<file path="config.mk">
export PLATFORM = ihp-sg13g2
export DESIGN_NAME = seg7_mux_ctrl_n_flat
export DESIGN_NICKNAME = d
export VERILOG_FILES = /design/src/rtl/seg7_mux_ctrl_n_if.sv /design/src/rtl/seg7_mux_ctrl_n.sv /design/src/flat_wrapper.sv
export SDC_FILE = /design/constraint.sdc
export NUM_CORES = 1
export LEC_CHECK = 0
export BUFFER_PORTS_ARGS = -buffer_cell sg13g2_buf_2
export CORE_ASPECT_RATIO = 1.2
export CORE_UTILIZATION = 30
export CTS_BUF_LIST = sg13g2_buf_8
export DETAILED_ROUTE_END_ITERATION = 16
export PLACE_DENSITY = 0.53
export SYNTH_ARGS = -nofsm -noshare
export SYNTH_HDL_FRONTEND = slang
export SYNTH_SLANG_ARGS = --single-unit
</file>
<file path="constraint.sdc">
create_clock -name clk -period 2.8 [get_ports clk]
set_input_delay 0 -clock clk [delete_from_list [all_inputs] [get_ports clk]]
set_output_delay 0 -clock clk [all_outputs]
set_load 0.01 [all_outputs]
</file>
<file path="src/rtl/seg7_mux_ctrl_n_if.sv">
// Control, display-data and pin-side signals of the N-digit multiplexed 7-segment controller.
// No handshake: all inputs are levels or single-cycle strobes, and all outputs are free-running.
interface seg7_mux_ctrl_n_if #(
    parameter int NUM_DIGITS = 4
);
    logic                    en;
    logic                    load_pls;
    logic                    freeze;
    logic                    hex_mode;
    logic                    lzb_en;
    logic                    dim_up_pls;
    logic                    dim_dwn_pls;
    logic [4*NUM_DIGITS-1:0] x;
    logic [NUM_DIGITS-1:0]   x_dp;
    logic [NUM_DIGITS-1:0]   blink_mask;
    logic [3:0]              dim_val;
    logic [6:0]              seg;
    logic                    dp;
    logic [NUM_DIGITS-1:0]   an;

    modport master (
        output en, load_pls, freeze, hex_mode, lzb_en, dim_up_pls, dim_dwn_pls,
        output x, x_dp, blink_mask,
        input  dim_val, seg, dp, an
    );

    modport slave (
        input  en, load_pls, freeze, hex_mode, lzb_en, dim_up_pls, dim_dwn_pls,
        input  x, x_dp, blink_mask,
        output dim_val, seg, dp, an
    );
endinterface

</file>
<file path="src/rtl/seg7_mux_ctrl_n.sv">
// N-digit multiplexed 7-segment driver: latched display, PWM dimming, ghost blanking, blink, LZB.
// an/seg/dp are registered one clock after the scan state; there is no backpressure (strobes act at once).
module seg7_mux_ctrl_n #(
    parameter int NUM_DIGITS    = 4,
    parameter int CLOCK_FREQ_HZ = 100_000_000,
    parameter int UPDATE_MS     = 300,
    parameter int BLINK_MS      = 250,
    parameter int SCAN_BITS     = 18,
    parameter int BLANK_CYCLES  = 16
) (
    input  logic             clk,
    input  logic             rst_n,
    seg7_mux_ctrl_n_if.slave bus
);
    localparam int UPDATE_CYCLES = (CLOCK_FREQ_HZ / 1000) * UPDATE_MS;
    localparam int BLINK_CYCLES  = (CLOCK_FREQ_HZ / 1000) * BLINK_MS;
    localparam int UW            = $clog2(UPDATE_CYCLES + 1);
    localparam int BW            = $clog2(BLINK_CYCLES + 1);
    localparam int KW            = (NUM_DIGITS > 1) ? $clog2(NUM_DIGITS) : 1;

    logic [SCAN_BITS-1:0]    scan_cnt;
    logic [KW-1:0]           k;
    logic [KW-1:0]           k_nxt;
    logic [KW-1:0]           sel;
    logic [4:0]              ghost_cnt;
    logic [UW-1:0]           upd_cnt;
    logic [BW-1:0]           blink_cnt;
    logic                    blink_ph;
    logic [3:0]              dim_q;
    logic [4*NUM_DIGITS-1:0] lat_x;
    logic [NUM_DIGITS-1:0]   lat_dp;
    logic [NUM_DIGITS-1:0]   lat_mask;
    logic [3:0]              nib;
    logic [3:0]              pwm;
    logic                    scan_wrap;
    logic                    upd_wrap;
    logic                    blink_wrap;
    logic                    do_latch;
    logic                    lz_blank;
    logic                    blank;

    function automatic logic [6:0] decode(input logic [3:0] v, input logic hex);
        case (v)
            4'h0:    decode = 7'h40;
            4'h1:    decode = 7'h79;
            4'h2:    decode = 7'h24;
            4'h3:    decode = 7'h30;
            4'h4:    decode = 7'h19;
            4'h5:    decode = 7'h12;
            4'h6:    decode = 7'h02;
            4'h7:    decode = 7'h78;
            4'h8:    decode = 7'h00;
            4'h9:    decode = 7'h10;
            4'hA:    decode = hex ? 7'h08 : 7'h7F;
            4'hB:    decode = hex ? 7'h03 : 7'h7F;
            4'hC:    decode = hex ? 7'h46 : 7'h7F;
            4'hD:    decode = hex ? 7'h21 : 7'h7F;
            4'hE:    decode = hex ? 7'h06 : 7'h7F;
            default: decode = hex ? 7'h0E : 7'h7F;
        endcase
    endfunction

    assign scan_wrap  = &scan_cnt;
    assign upd_wrap   = (upd_cnt == UW'(UPDATE_CYCLES - 1));
    assign blink_wrap = (blink_cnt == BW'(BLINK_CYCLES - 1));
    assign do_latch   = bus.load_pls || (bus.en && upd_wrap && !bus.freeze);
    assign sel        = KW'(NUM_DIGITS - 1) - k;
    assign nib        = lat_x[4*sel +: 4];
    assign pwm        = scan_cnt[SCAN_BITS-3 -: 4];
    assign bus.dim_val = dim_q;

    // A digit is suppressed only when it and every digit to its left are bare zeros.
    assign lz_blank = bus.lzb_en && (sel != '0) &&
                      ((lat_x >> (4*sel)) == '0) && ((lat_dp >> sel) == '0);

    assign blank = (ghost_cnt != 5'd0) || (pwm > dim_q) || (blink_ph && lat_mask[sel]) ||
                   lz_blank || ((nib > 4'd9) && !bus.hex_mode);

    always_comb begin
        k_nxt = k;
        if (bus.en && scan_wrap)
            k_nxt = (k == KW'(NUM_DIGITS - 1)) ? '0 : k + 1'b1;
    end

    always_ff @(posedge clk or negedge rst_n) begin
        if (!rst_n) begin
            scan_cnt  <= '0;
            k         <= '0;
            ghost_cnt <= 5'd0;
            upd_cnt   <= '0;
            blink_cnt <= '0;
            blink_ph  <= 1'b0;
            dim_q     <= 4'd8;
            lat_x     <= '0;
            lat_dp    <= '0;
            lat_mask  <= '0;
        end else begin
            if (bus.en) begin
                scan_cnt <= scan_cnt + 1'b1;
                k        <= k_nxt;
                // Single-digit builds never change k, so they never blank.
                if (k_nxt != k)
                    ghost_cnt <= 5'(BLANK_CYCLES);
                else if (ghost_cnt != 5'd0)
                    ghost_cnt <= ghost_cnt - 5'd1;
                if (blink_wrap) begin
                    blink_cnt <= '0;
                    blink_ph  <= ~blink_ph;
                end else begin
                    blink_cnt <= blink_cnt + 1'b1;
                end
            end
            if (bus.load_pls)
                upd_cnt <= '0;
            else if (bus.en)
                upd_cnt <= upd_wrap ? '0 : upd_cnt + 1'b1;
            if (do_latch) begin
                lat_x    <= bus.x;
                lat_dp   <= bus.x_dp;
                lat_mask <= bus.blink_mask;
            end
            if (bus.dim_up_pls && !bus.dim_dwn_pls && dim_q != 4'd15)
                dim_q <= dim_q + 4'd1;
            else if (bus.dim_dwn_pls && !bus.dim_up_pls && dim_q != 4'd0)
                dim_q <= dim_q - 4'd1;
        end
    end

    always_ff @(posedge clk or negedge rst_n) begin
        if (!rst_n) begin
            bus.an  <= '1;
            bus.seg <= 7'h7F;
            bus.dp  <= 1'b1;
        end else if (!bus.en) begin
            bus.an  <= '1;
            bus.seg <= 7'h7F;
            bus.dp  <= 1'b1;
        end else begin
            bus.an  <= ~(NUM_DIGITS'(1) << sel);
            bus.seg <= blank ? 7'h7F : decode(nib, bus.hex_mode);
            bus.dp  <= blank || !lat_dp[sel];
        end
    end
endmodule

</file>
<file path="src/flat_wrapper.sv">
// flat-port wrapper written by rule: the top's interface ports become plain ports
module seg7_mux_ctrl_n_flat 
#(
    parameter int NUM_DIGITS    = 4,
    parameter int CLOCK_FREQ_HZ = 100_000_000,
    parameter int UPDATE_MS     = 300,
    parameter int BLINK_MS      = 250,
    parameter int SCAN_BITS     = 18,
    parameter int BLANK_CYCLES  = 16
)
  (clk, rst_n, bus_en, bus_load_pls, bus_freeze, bus_hex_mode, bus_lzb_en, bus_dim_up_pls, bus_dim_dwn_pls, bus_x, bus_x_dp, bus_blink_mask, bus_dim_val, bus_seg, bus_dp, bus_an);
  seg7_mux_ctrl_n_if #(.NUM_DIGITS(NUM_DIGITS)) bus_i ();
  input  logic clk;
  input  logic rst_n;
  input wire logic [$bits(bus_i.en)-1:0] bus_en;
  input wire logic [$bits(bus_i.load_pls)-1:0] bus_load_pls;
  input wire logic [$bits(bus_i.freeze)-1:0] bus_freeze;
  input wire logic [$bits(bus_i.hex_mode)-1:0] bus_hex_mode;
  input wire logic [$bits(bus_i.lzb_en)-1:0] bus_lzb_en;
  input wire logic [$bits(bus_i.dim_up_pls)-1:0] bus_dim_up_pls;
  input wire logic [$bits(bus_i.dim_dwn_pls)-1:0] bus_dim_dwn_pls;
  input wire logic [$bits(bus_i.x)-1:0] bus_x;
  input wire logic [$bits(bus_i.x_dp)-1:0] bus_x_dp;
  input wire logic [$bits(bus_i.blink_mask)-1:0] bus_blink_mask;
  output wire logic [$bits(bus_i.dim_val)-1:0] bus_dim_val;
  output wire logic [$bits(bus_i.seg)-1:0] bus_seg;
  output wire logic [$bits(bus_i.dp)-1:0] bus_dp;
  output wire logic [$bits(bus_i.an)-1:0] bus_an;
  assign bus_i.en = bus_en;
  assign bus_i.load_pls = bus_load_pls;
  assign bus_i.freeze = bus_freeze;
  assign bus_i.hex_mode = bus_hex_mode;
  assign bus_i.lzb_en = bus_lzb_en;
  assign bus_i.dim_up_pls = bus_dim_up_pls;
  assign bus_i.dim_dwn_pls = bus_dim_dwn_pls;
  assign bus_i.x = bus_x;
  assign bus_i.x_dp = bus_x_dp;
  assign bus_i.blink_mask = bus_blink_mask;
  assign bus_dim_val = bus_i.dim_val;
  assign bus_seg = bus_i.seg;
  assign bus_dp = bus_i.dp;
  assign bus_an = bus_i.an;
  seg7_mux_ctrl_n #(.NUM_DIGITS(NUM_DIGITS), .CLOCK_FREQ_HZ(CLOCK_FREQ_HZ), .UPDATE_MS(UPDATE_MS), .BLINK_MS(BLINK_MS), .SCAN_BITS(SCAN_BITS), .BLANK_CYCLES(BLANK_CYCLES)) u_core (.clk(clk), .rst_n(rst_n), .bus(bus_i));
endmodule
</file>
==> summary.txt, run 1 <==
Final Worst Setup Slack: 0.800 ns
Routed wl Metal3: 7780 um
Design Power: 4.90 mW
Remaining Overflow, GRT: 0
Stages on the worst setup path: 9
Part of the Yosys area used for sequential elements: 53.7%
Initial detailed-routing violation count: 190
Final Cycle Share: 71.4%
Clock Latency Late Sink: 0.30 ns
Detailed Route WL: 18100 um
WL Metal4: 210 um
Critical Path Sink Type: flop
Syn_nets: 629
CTS sink cnt: 116
Pins over their fanout limit: 1
Tap Cells: 0
Post-synthesis cell area: 10600 um2
Crit Path Category: primary input to flop
Worst hold path depth: 4
Clock root buffer: buf_8
Period minus WS final: 2.00 ns
Postcts setup bufs: 0
Post-synth top cells: dfrbpq_1 (116), nor2_1 (79), nand2_1 (48), inv_1 (40), xnor2_1 (35)
Peak supply drop: 13400 uV
DRC: 0
Gr usage total: 5.07%
Top FF cell, synth: dfrbpq_1
Min-Delay Path Class: primary input to flop
Initial Util: 30.4%
Die area: 49700 um2
Critical path required time: 2.98 ns
Final hold viol count: 0
Clock buffer depth: 3
Synth unique cells: 32
Worst path max stage delay: 0.49 ns
Largest net degree at the start of global routing: 17
Pwr/cell area: 384 nW/um2
Fillers: 2210
Routed vias: 4428
First-pass GRT wire length: 29500 um
TritonCTS buffer count: 49
Row cnt: 54
FF-to-FF Start: u_core.blink_cnt[0]$_DFFE_PN0P_
Antenna Violating Nets Remaining: 0
Synth top area cells: dfrbpq_1 (54%), nor2_1 (5.4%), xnor2_1 (4.8%), mux2_1 (4.5%), xor2_1 (3.4%)
Yosys top cell by area: dfrbpq_1
Worst hold slack: 0.0365 ns
DP Worst Slack: 0.840 ns
Area delta synth->final: 20.5%
R2R depth: 6
Crit-path max FO: 8
Chip Height: 241 um
Cell family with the largest share of critical-path delay: simple AND/OR/NAND/NOR gates
Slew margin rel.: 76.9%
Initial antenna violation count: 0
Post-synth top area share: 53.7%
Per-cell routed wire length: 24.2 um
Failing checks: fanout limit
# H-tree levels: 5
Post-Synthesis Cells: 596
Reg2reg end: u_core.blink_cnt[24]$_DFFE_PN0P_
DRT Metal2 WL: 10100 um
CP Buf/Inv Count: 3
Leak: 1450 nW
Status: finished with violations
YS warnings: 1
Cell Chain, Critical Path: dlygate4sd3_1 -> buf_2 -> buf_1 -> nand4_1 -> nor4_2 -> nand4_1 -> nor4_2 -> xnor2_1 -> nor2_1
Least-Margin Pin Slew: 0.579 ns
Worst Skew: 0.0115 ns
Fmax: 500 MHz
Slowest CP cell: nand4_1
Die Width: 207 um
Max cap viols: 0
Vias in the first global route: 4773
Startpoint Class: primary input
Count of final setup violators: 0
Dpl hpwl: 13300 um
Crit path from: bus_en
Synthesized area per cell: 17.8 um2
Final TNS setup: 0 ns
Routability Congestion: 0.467
Clock Pin Slew Worst Setup and Hold Paths: 0.02 ns
Vias per Instance: 5.94
CP endpoint: u_core.blink_cnt[24]$_DFFE_PN0P_
Top Ports: 49
CORE AREA: 34900 um2
Post-CTS sizing: 0
Router iterations before antenna repair: 4
#FFs+latches synth: 116
RSZ-0062 raised after global routing: false
Reg-to-reg slack, setup: 0.93 ns
Nets: 769
Share of layout cells above drive strength 1: 13.8%
Final-report max-slew violation count: 0
IO buf count: 48
CTS tree: built
Most common cell in the synthesized netlist: dfrbpq_1
Total inserted antenna cells: 0
Arrival time at the worst endpoint: 2.18 ns
[logic make-up (layout without fill, tap and decap cells)]
kind of cell           Yosys count  after routing  synth area share, %
AND/OR/NAND/NOR                244            244                 20.1
flip-flops                     116            116                 53.7
buffers and inverters           73            223                 4.85
AO/OA/AOI/OAI                   71             71                 6.56
XOR/XNOR                        60             60                 8.22
multiplexers                    32             32                 6.61
[worst min path at each step]
stage / startpoint / end / slack, ns
CTS: bus_dim_dwn_pls / u_core.bus.dim_val[2]$_DFFE_PN0P_ / 0.01
global route: bus_dim_dwn_pls / u_core.bus.dim_val[2]$_DFFE_PN0P_ / 0.03
global placement: bus_x[1] / u_core.lat_x[1]$_DFFE_PN0P_ / 0.19
detailed placement: bus_dim_up_pls / u_core.bus.dim_val[1]$_DFFE_PN0P_ / 0.19
finish: bus_dim_dwn_pls / u_core.bus.dim_val[2]$_DFFE_PN0P_ / 0.04
floorplan: bus_dim_up_pls / u_core.bus.dim_val[1]$_DFFE_PN0P_ / 0.08
[cell type report]
cell class              count  area [um2]  share of cell area, %
clock inverters            12        65.3                  0.512
inverters                  40         218                   1.71
repair buffers            122        1250                   9.77
flip-flops and latches    116        5680                   44.5
clock buffers              49        1160                   9.05
multi-input cells         407        4400                   34.4
[metrics by stage]
step	std cells	utilization (%)	area, um2
floorplan	596	-	10600
global placement	655	31.7	11100
detailed placement	655	31.7	11100
CTS	746	36.6	12800
global route	746	36.6	12800
finish	746	36.6	12800
[registers in the layout (all words and copies together), names as in the netlist]
| name | cells |
|---|---|
| u_core.scan_cnt | 18 |
| u_core.bus.an | 4 |
| u_core.k | 2 |
| u_core.lat_mask | 4 |
| u_core.blink_cnt | 25 |
| u_core.bus.dim_val | 4 |
| u_core.upd_cnt | 25 |
| u_core.lat_dp | 4 |
| u_core.ghost_cnt | 5 |
| u_core.blink_ph | 1 |
| u_core.bus.seg | 7 |
| u_core.bus.dp | 1 |
| u_core.lat_x | 16 |
[cell usage in the layout (no fill, tap or decap)]
cell type	synthesis	layout
a21oi_1	28	28
nor4_2	3	3
nand4_1	15	15
nand3_1	25	25
or4_1	2	2
xnor2_1	35	35
nand2_1	48	48
dfrbpq_1	116	116
a22oi_1	8	8
buf_2	6	49
nand2b_1	9	9
nor2b_1	9	9
a21o_1	1	1
nand3b_1	1	1
mux2_1	26	26
buf_1	25	43
and2_1	10	10
or3_1	1	1
o21ai_1	28	28
nor3_2	2	2
inv_1	40	52
mux4_1	6	6
or2_1	9	9
nor4_1	8	8
nor3_1	15	15
dlygate4sd3_1	0	30
xor2_1	25	25
nor2_1	79	79
a221oi_1	6	6
and3_1	5	5
and4_1	3	3
buf_8	0	49
[power by group]
group	internal, mW	switching, mW	total [mW]
Clock	1.29	0.578	1.87
Sequential	2.48	0.0920	2.57
Combinational	0.223	0.234	0.457
Total	3.99	0.903	4.90
[per-layer routing]
| layer | track usage [%] | vias to the layer above | part of all wire [%] |
|---|---|---|---|
| Metal5 | 0 | - | 0 |
| Metal4 | 0.0353 | 0 | 1.2 |
| Metal3 | 8.07 | 42 | 43 |
| Metal2 | 12.6 | 1981 | 56 |
| Metal1 | - | 2405 | - |
[what timing repair did]
| item | in CTS | in global routing |
|---|---|---|
| setup endpoints to repair | 0 | 0 |
| hold buffers | 30 | 0 |
| hold endpoints to repair | 35 | 0 |
[worst register-to-register path, stage by stage (launching register included)]
cell      delay, ns
dfrbpq_1       0.22
nand4_1        0.28
nor4_2         0.39
nand4_1        0.49
nor4_2         0.19
xnor2_1        0.13
nor2_1         0.05
Note: power is estimated with default switching activity, not from simulation.
==> run 2, diff against run 1 <==
- ABC_AREA: not set -> 1
- PLACE_DENSITY: 0.53 -> 0.55
- clock period: 2.8 -> 1.81 ns (I/O delays scaled with it)
==> summary.txt, run 2 <==
Status: finished with violations
Failing checks: fanout limit
Simple-gate portion of the synthesized area: 23.6% (+3.5 points)
Final Cycle Share: 92.8%
Min-Delay Path Class: primary input to flop
Util after Layout: 37.8% (+1.2 points)
Antenna Violating Nets Remaining: 0 (unchanged)
Routed vias: 4632 (+4.6%)
Post-synth top area share: 55.7% (+2.0 points)
CORE AREA: 33700 um2 (-3.5%)
IO buf count: 48 (unchanged)
Slew margin rel.: 85.4% (+8.5 points)
Largest net degree at the start of global routing: 17 (unchanged)
Period minus WS final: 1.68 ns
Crit-path max FO: 4 (-4)
Initial antenna violation count: 0 (unchanged)
Arrival time at the worst endpoint: 1.86 ns (-0.32 ns)
Vias per Instance: 5.55 (-6.5%)
Final Worst Setup Slack: 0.130 ns (-0.670 ns)
DRC: 0 (unchanged)
Gr usage total: 5.22% (+0.15 points)
Chip Height: 237 um (-1.6%)
Fillers: 2151 (-2.7%)
YS warnings: 1 (unchanged)
Most frequent CP cell: nor3_2
CP Buf/Inv Count: 3 (unchanged)
Top FF cell, synth: dfrbpq_1
Top Ports: 49 (unchanged)
Cell Chain, Critical Path: inv_2 -> nor3_2 -> nand4_1 -> nor3_2 -> nand4_1 -> nor3_2 -> nand4_1 -> buf_1 -> nor3_2 -> buf_2 -> nand3_1 -> nand2_1
Worst path max stage delay: 0.19 ns (-0.30 ns)
Post-synthesis cell area: 10200 um2 (-3.6%)
Router iterations before antenna repair: 4 (unchanged)
Post-synth top cells: dfrbpq_1 (116), inv_1 (110), nor2_1 (82), nand2_1 (77), o21ai_1 (48)
Clock buffer depth: 3 (unchanged)
Peak supply drop: 9280 uV (-31%)
Initial Util: 30.3% (-0.045 points)
Critical path required time: 1.99 ns (-0.99 ns)
Design Power: 7.68 mW (+57%)
Synth unique cells: 25 (-22%)
Crit Path Category: flop to flop
Detailed Route WL: 17900 um (-0.89%)
Dpl hpwl: 13200 um (-0.10%)
CTS sink cnt: 116 (unchanged)
Nets: 857 (+11%)
Max cap viols: 0 (unchanged)
Row cnt: 53 (-1.9%)
Die area: 48200 um2 (-3.1%)
Tap Cells: 0 (unchanged)
Post-synthesis compound-gate area fraction: 8.33% (+1.8 points)
TritonCTS buffer count: 49 (unchanged)
Routability Congestion: 0.507 (+8.6%)
Pins over their fanout limit: 1 (unchanged)
Remaining Overflow, GRT: 0 (unchanged)
Worst Skew: 0.00658 ns (-0.00495 ns)
DP Worst Slack: 0.0579 ns (-0.782 ns)
Largest registers: u_core.blink_cnt (25), u_core.upd_cnt (25), u_core.scan_cnt (18)
Synthesized area per cell: 15.7 um2 (-12%)
Fmax: 595 MHz
Final TNS setup: 0 ns (unchanged)
Leak: 1380 nW (-5.4%)
# H-tree levels: 5 (unchanged)
Final hold viol count: 0 (unchanged)
Critical Path Sink Type: flop
Clock Pin Slew Worst Setup and Hold Paths: 0.03 ns (about the same)
RSZ-0062 raised after global routing: false
Storage cell area: 5690 um2 (about the same)
Most common cell in the synthesized netlist: dfrbpq_1
Cell family with the largest share of critical-path delay: simple AND/OR/NAND/NOR gates
Count of final setup violators: 0 (unchanged)
Final-report max-slew violation count: 0 (unchanged)
CTS tree: built
Die Width: 203 um (-1.5%)
First-pass GRT wire length: 29100 um (-1.6%)
Slowest CP cell: dfrbpq_2
#FFs+latches synth: 116 (unchanged)
Mux contribution to synthesized area: 2.13% (-4.5 points)
Syn_nets: 683 (+8.6%)
Pwr/cell area: 603 nW/um2 (+57%)
Area delta synth->final: 24.8%
Clock Latency Late Sink: 0.30 ns (about the same)
Xor/xnor share of the synthesized area: 3.27% (-5.0 points)
Initial detailed-routing violation count: 164 (-14%)
Vias in the first global route: 4883 (+2.3%)
Startpoint Class: flop
Per-cell routed wire length: 21.4 um (-11%)
Multi-input logic area: 3850 um2 (-12%)
Synth top area cells: dfrbpq_1 (56%), inv_1 (5.9%), nor2_1 (5.8%), nand2_1 (5.5%), o21ai_1 (4.3%)
Largest family of logic cells by synthesized area: simple AND/OR/NAND/NOR gates
Most frequent cells in the layout: inv_1 (121), dfrbpq_1 (114), nor2_1 (78)
Least-Margin Pin Slew: 0.367 ns (-0.213 ns)
Yosys top cell by area: dfrbpq_1
Part of the Yosys area used for sequential elements: 55.7% (+2.0 points)
Post-Synthesis Cells: 650 (+9.1%)
Share of layout cells above drive strength 1: 14.7% (+0.92 points)
Commonest non-fill, non-tap cell in the layout: inv_1
Clock root buffer: buf_8
Total inserted antenna cells: 0 (unchanged)
## run 2: logic make-up after synthesis
group,after synthesis
muxes,12
buffers and inverters,123
and+or+nand+nor,287
AOI/OAI and AO/OA,89
DFF,116
xor gates and xnor gates,23
## run 2: worst reg2reg max path: stages, from the launching register on
cell	delay (ns)
dfrbpq_2	0.19
inv_2	0.03
nor3_2	0.15
nand4_1	0.19
nor3_2	0.11
nand4_1	0.16
nor3_2	0.16
nand4_1	0.16
buf_1	0.11
nor3_2	0.10
buf_2	0.10
nand3_1	0.06
nand2_1	0.05
## run 2: cell type report
class	instances	share of cell area, %
Clock buffer	49	9.08
Clock inverter	13	0.556
Inverter	110	4.73
Multi-Input combinational cell	411	30.3
Sequential cell	116	44.7
Timing Repair Buffer	136	10.7
## run 2: metrics by stage
step | hold slack (ns) | cells | instance area [um2]
floorplan | 0.0970 | 650 | 10200
finish | 0.0177 | 835 | 12700
global placement | 0.168 | 735 | 10900
global route | 0.00913 | 835 | 12700
detailed placement | 0.171 | 735 | 10900
CTS | 0.00644 | 826 | 12600
## run 2: final timing paths
kind                            slack (ns)                             from                               to  cells after the start
min in group asynchronous             0.32                            rst_n    u_core.upd_cnt[8]$_DFFE_PN0P_                      2
worst min register to register        0.28  u_core.scan_cnt[11]$_DFFE_PN0P_  u_core.scan_cnt[11]$_DFFE_PN0P_                      1
worst max register to register        0.13   u_core.scan_cnt[1]$_DFFE_PN0P_          u_core.k[1]$_DFFE_PN0P_                     12
worst max-delay path                  0.13   u_core.scan_cnt[1]$_DFFE_PN0P_          u_core.k[1]$_DFFE_PN0P_                     12
worst min-delay path                  0.02                     bus_load_pls    u_core.upd_cnt[8]$_DFFE_PN0P_                      4
max in group asynchronous             0.87                            rst_n      u_core.lat_x[7]$_DFFE_PN0P_                      5
## run 2: power breakdown
part | internal [mW] | total (mW) | switching (mW)
clock network | 2.00 | 2.91 | 0.913
logic | 0.339 | 0.730 | 0.391
registers | 3.90 | 4.04 | 0.138
## run 2: timing repair
item / in CTS / in global routing
endpoints found under the setup margin: 0 / 24
setup buffers: 0 / 9
hold buffers: 29 / 0
gates resized for setup: 0 / 13
endpoints found under the hold margin: 33 / 0
## run 2: layer usage
| metal | vias to the layer above | track usage (%) | wire length, um |
|---|---|---|---|
| Metal3 | 47 | 8.07 | 7610 |
| Metal1 | 2571 | - | - |
| Metal5 | - | 0 | 0 |
| Metal2 | 2012 | 13.4 | 10100 |
| Metal4 | 2 | 0.0661 | 220 |
==> run 3, diff against run 2 <==
- CORE_ASPECT_RATIO: 1.2 -> not set
==> summary.txt, run 3 (synthesis gave the netlist of run 2 again) <==
Worst hold slack: 0.104 ns (+0.0861 ns)
Router iterations before antenna repair: 4 (unchanged)
Failing checks: fanout limit
Largest registers: u_core.blink_cnt (25), u_core.upd_cnt (25), u_core.scan_cnt (18)
Period minus WS final: 1.77 ns (+0.0938 ns)
Remaining Overflow, GRT: 0 (unchanged)
Slowest CP cell: nand4_1
Count of final setup violators: 0 (unchanged)
Clock root buffer: buf_8
Die Width: 219 um (+7.9%)
Routability Congestion: 0.491 (-3.3%)
Peak supply drop: 10600 uV (+14%)
Antenna Violating Nets Remaining: 0 (unchanged)
Arrival time at the worst endpoint: 1.95 ns (+0.09 ns)
Tap Cells: 0 (unchanged)
Gr usage total: 5.22% (about the same)
Placed Area: 10900 um2 (+0.28%)
Filler-free cell count of the finished design: 841 (+0.72%)
Die area: 48200 um2 (-0.11%)
DP Worst Slack: 0.0177 ns (-0.0402 ns)
Pins over their fanout limit: 1 (unchanged)
CTS tree: built
Final Cycle Share: 98.0% (+5.2 points)
CORE AREA: 33400 um2 (-0.89%)
Util after Layout: 38.4% (+0.53 points)
Max cap viols: 0 (unchanged)
CTS sink cnt: 116 (unchanged)
Clock Pin Slew Worst Setup and Hold Paths: 0.02 ns (about the same)
Worst Skew: 0.00534 ns (-0.00124 ns)
Initial antenna violation count: 0 (unchanged)
DRC: 0 (unchanged)
Clock Latency Late Sink: 0.30 ns (about the same)
Routed vias: 4771 (+3.0%)
Per-cell routed wire length: 21.5 um (+0.24%)
Final hold viol count: 0 (unchanged)
Nets: 864 (+0.82%)
Slew margin rel.: 86.4% (+1.0 points)
Final Worst Setup Slack: 0.0366 ns (-0.0938 ns)
DRT Metal2 WL: 9390 um (-6.7%)
Cell Chain, Critical Path: nand2_2 -> nor3_2 -> nand4_1 -> nor3_2 -> nand4_1 -> nor3_2 -> nand4_1 -> nor3_2 -> buf_2 -> xnor2_1
Share of layout cells above drive strength 1: 14.3% (-0.46 points)
Startpoint Class: flop
Crit Path Category: flop to flop
Detailed Route WL: 18100 um (+0.96%)
Initial Util: 30.6% (+0.27 points)
CP Buf/Inv Count: 1 (-2)
Critical path required time: 1.98 ns (about the same)
Top Ports: 49 (unchanged)
Total inserted antenna cells: 0 (unchanged)
Least-Margin Pin Slew: 0.342 ns (-0.0249 ns)
Routed wl Metal3: 8290 um (+8.9%)
Final-report max-slew violation count: 0 (unchanged)
Most frequent CP cell: nor3_2
Pwr/cell area: 602 nW/um2 (-0.30%)
Largest net degree at the start of global routing: 17 (unchanged)
Chip Height: 219 um (-7.4%)
Design Power: 7.70 mW (+0.19%)
Initial detailed-routing violation count: 154 (-6.1%)
Leak: 1370 nW (-0.70%)
Vias in the first global route: 4840 (-0.88%)
Final TNS setup: 0 ns (unchanged)
First-pass GRT wire length: 29400 um (+1.2%)
Fillers: 2068 (-3.9%)
Worst path max stage delay: 0.22 ns (+0.03 ns)
Most frequent cells in the layout: inv_1 (121), dfrbpq_1 (115), nor2_1 (78)
RSZ-0062 raised after global routing: true
Final instance area: 12800 um2 (+0.50%)
Vias per Instance: 5.67 (+2.3%)
Min-Delay Path Class: primary input to flop
Clock buffer depth: 3 (unchanged)
Row cnt: 48 (-9.4%)
Fmax: 564 MHz (-5.3%)
IO buf count: 48 (unchanged)
Dpl hpwl: 13400 um (+1.0%)
TritonCTS buffer count: 49 (unchanged)
Area delta synth->final: 25.4%
Crit-path max FO: 4 (unchanged)
# H-tree levels: 5 (unchanged)
Placed Instances: 740 (+0.68%)
Critical Path Sink Type: flop
Commonest non-fill, non-tap cell in the layout: inv_1
Cell family with the largest share of critical-path delay: simple AND/OR/NAND/NOR gates
WL Metal4: 391 um (+78%)
Status: finished with violations
[run 3: cell types whose count changed in the layout (fill, tap and decap cells not counted), sizes merged]
cell         delta
buf             +6
dlygate4sd3     +1
inv             -1
[run 3: worst paths after layout]
kind / from / end / slack, ns / depth (start not counted)
max: u_core.scan_cnt[0]$_DFFE_PN0P_ / u_core.k[0]$_DFFE_PN0P_ / 0.04 / 10
min: bus_dim_up_pls / u_core.bus.dim_val[0]$_DFFE_PN0P_ / 0.10 / 5
max reg2reg: u_core.scan_cnt[0]$_DFFE_PN0P_ / u_core.k[0]$_DFFE_PN0P_ / 0.04 / 10
min reg2reg: u_core.scan_cnt[16]$_DFFE_PN0P_ / u_core.scan_cnt[16]$_DFFE_PN0P_ / 0.28 / 1
max in group asynchronous: rst_n / u_core.blink_cnt[18]$_DFFE_PN0P_ / 0.91 / 5
min in group asynchronous: rst_n / u_core.upd_cnt[10]$_DFFE_PN0P_ / 0.34 / 2
[run 3: final cells by class]
| cell class | instances | area [um2] | area share [%] |
|---|---|---|---|
| repair buffers | 143 | 1420 | 11.1 |
| clock buffers | 49 | 1160 | 9.03 |
| clock inverters | 12 | 65.3 | 0.510 |
| flip-flops and latches | 116 | 5680 | 44.4 |
| inverters | 110 | 601 | 4.69 |
| multi-input cells | 411 | 3870 | 30.2 |
[run 3: worst reg2reg max path, stage by stage (launching register included)]
cell      delay, ns
dfrbpq_2       0.18
nand2_2        0.06
nor3_2         0.14
nand4_1        0.19
nor3_2         0.13
nand4_1        0.22
nor3_2         0.15
nand4_1        0.17
nor3_2         0.19
buf_2          0.13
xnor2_1        0.08
[run 3: repair_timing]
item	CTS	global route
endpoints found under the setup margin	0	14
setup buffers	0	10
hold buffers	30	0
gates resized for setup	0	12
hold endpoints to repair	32	0
[run 3: metal layers]
metal,up-vias,track usage [%],part of all wire [%]
Metal5,-,0,0
Metal4,0,0,2.2
Metal3,54,8.70,46
Metal2,2136,12.5,52
Metal1,2581,-,-
[run 3: power by group]
group / switching [mW] / internal (mW) / total [mW]
logic: 0.396 / 0.352 / 0.748
registers: 0.138 / 3.90 / 4.04
clock network: 0.914 / 1.99 / 2.91
total: 1.45 / 6.25 / 7.70
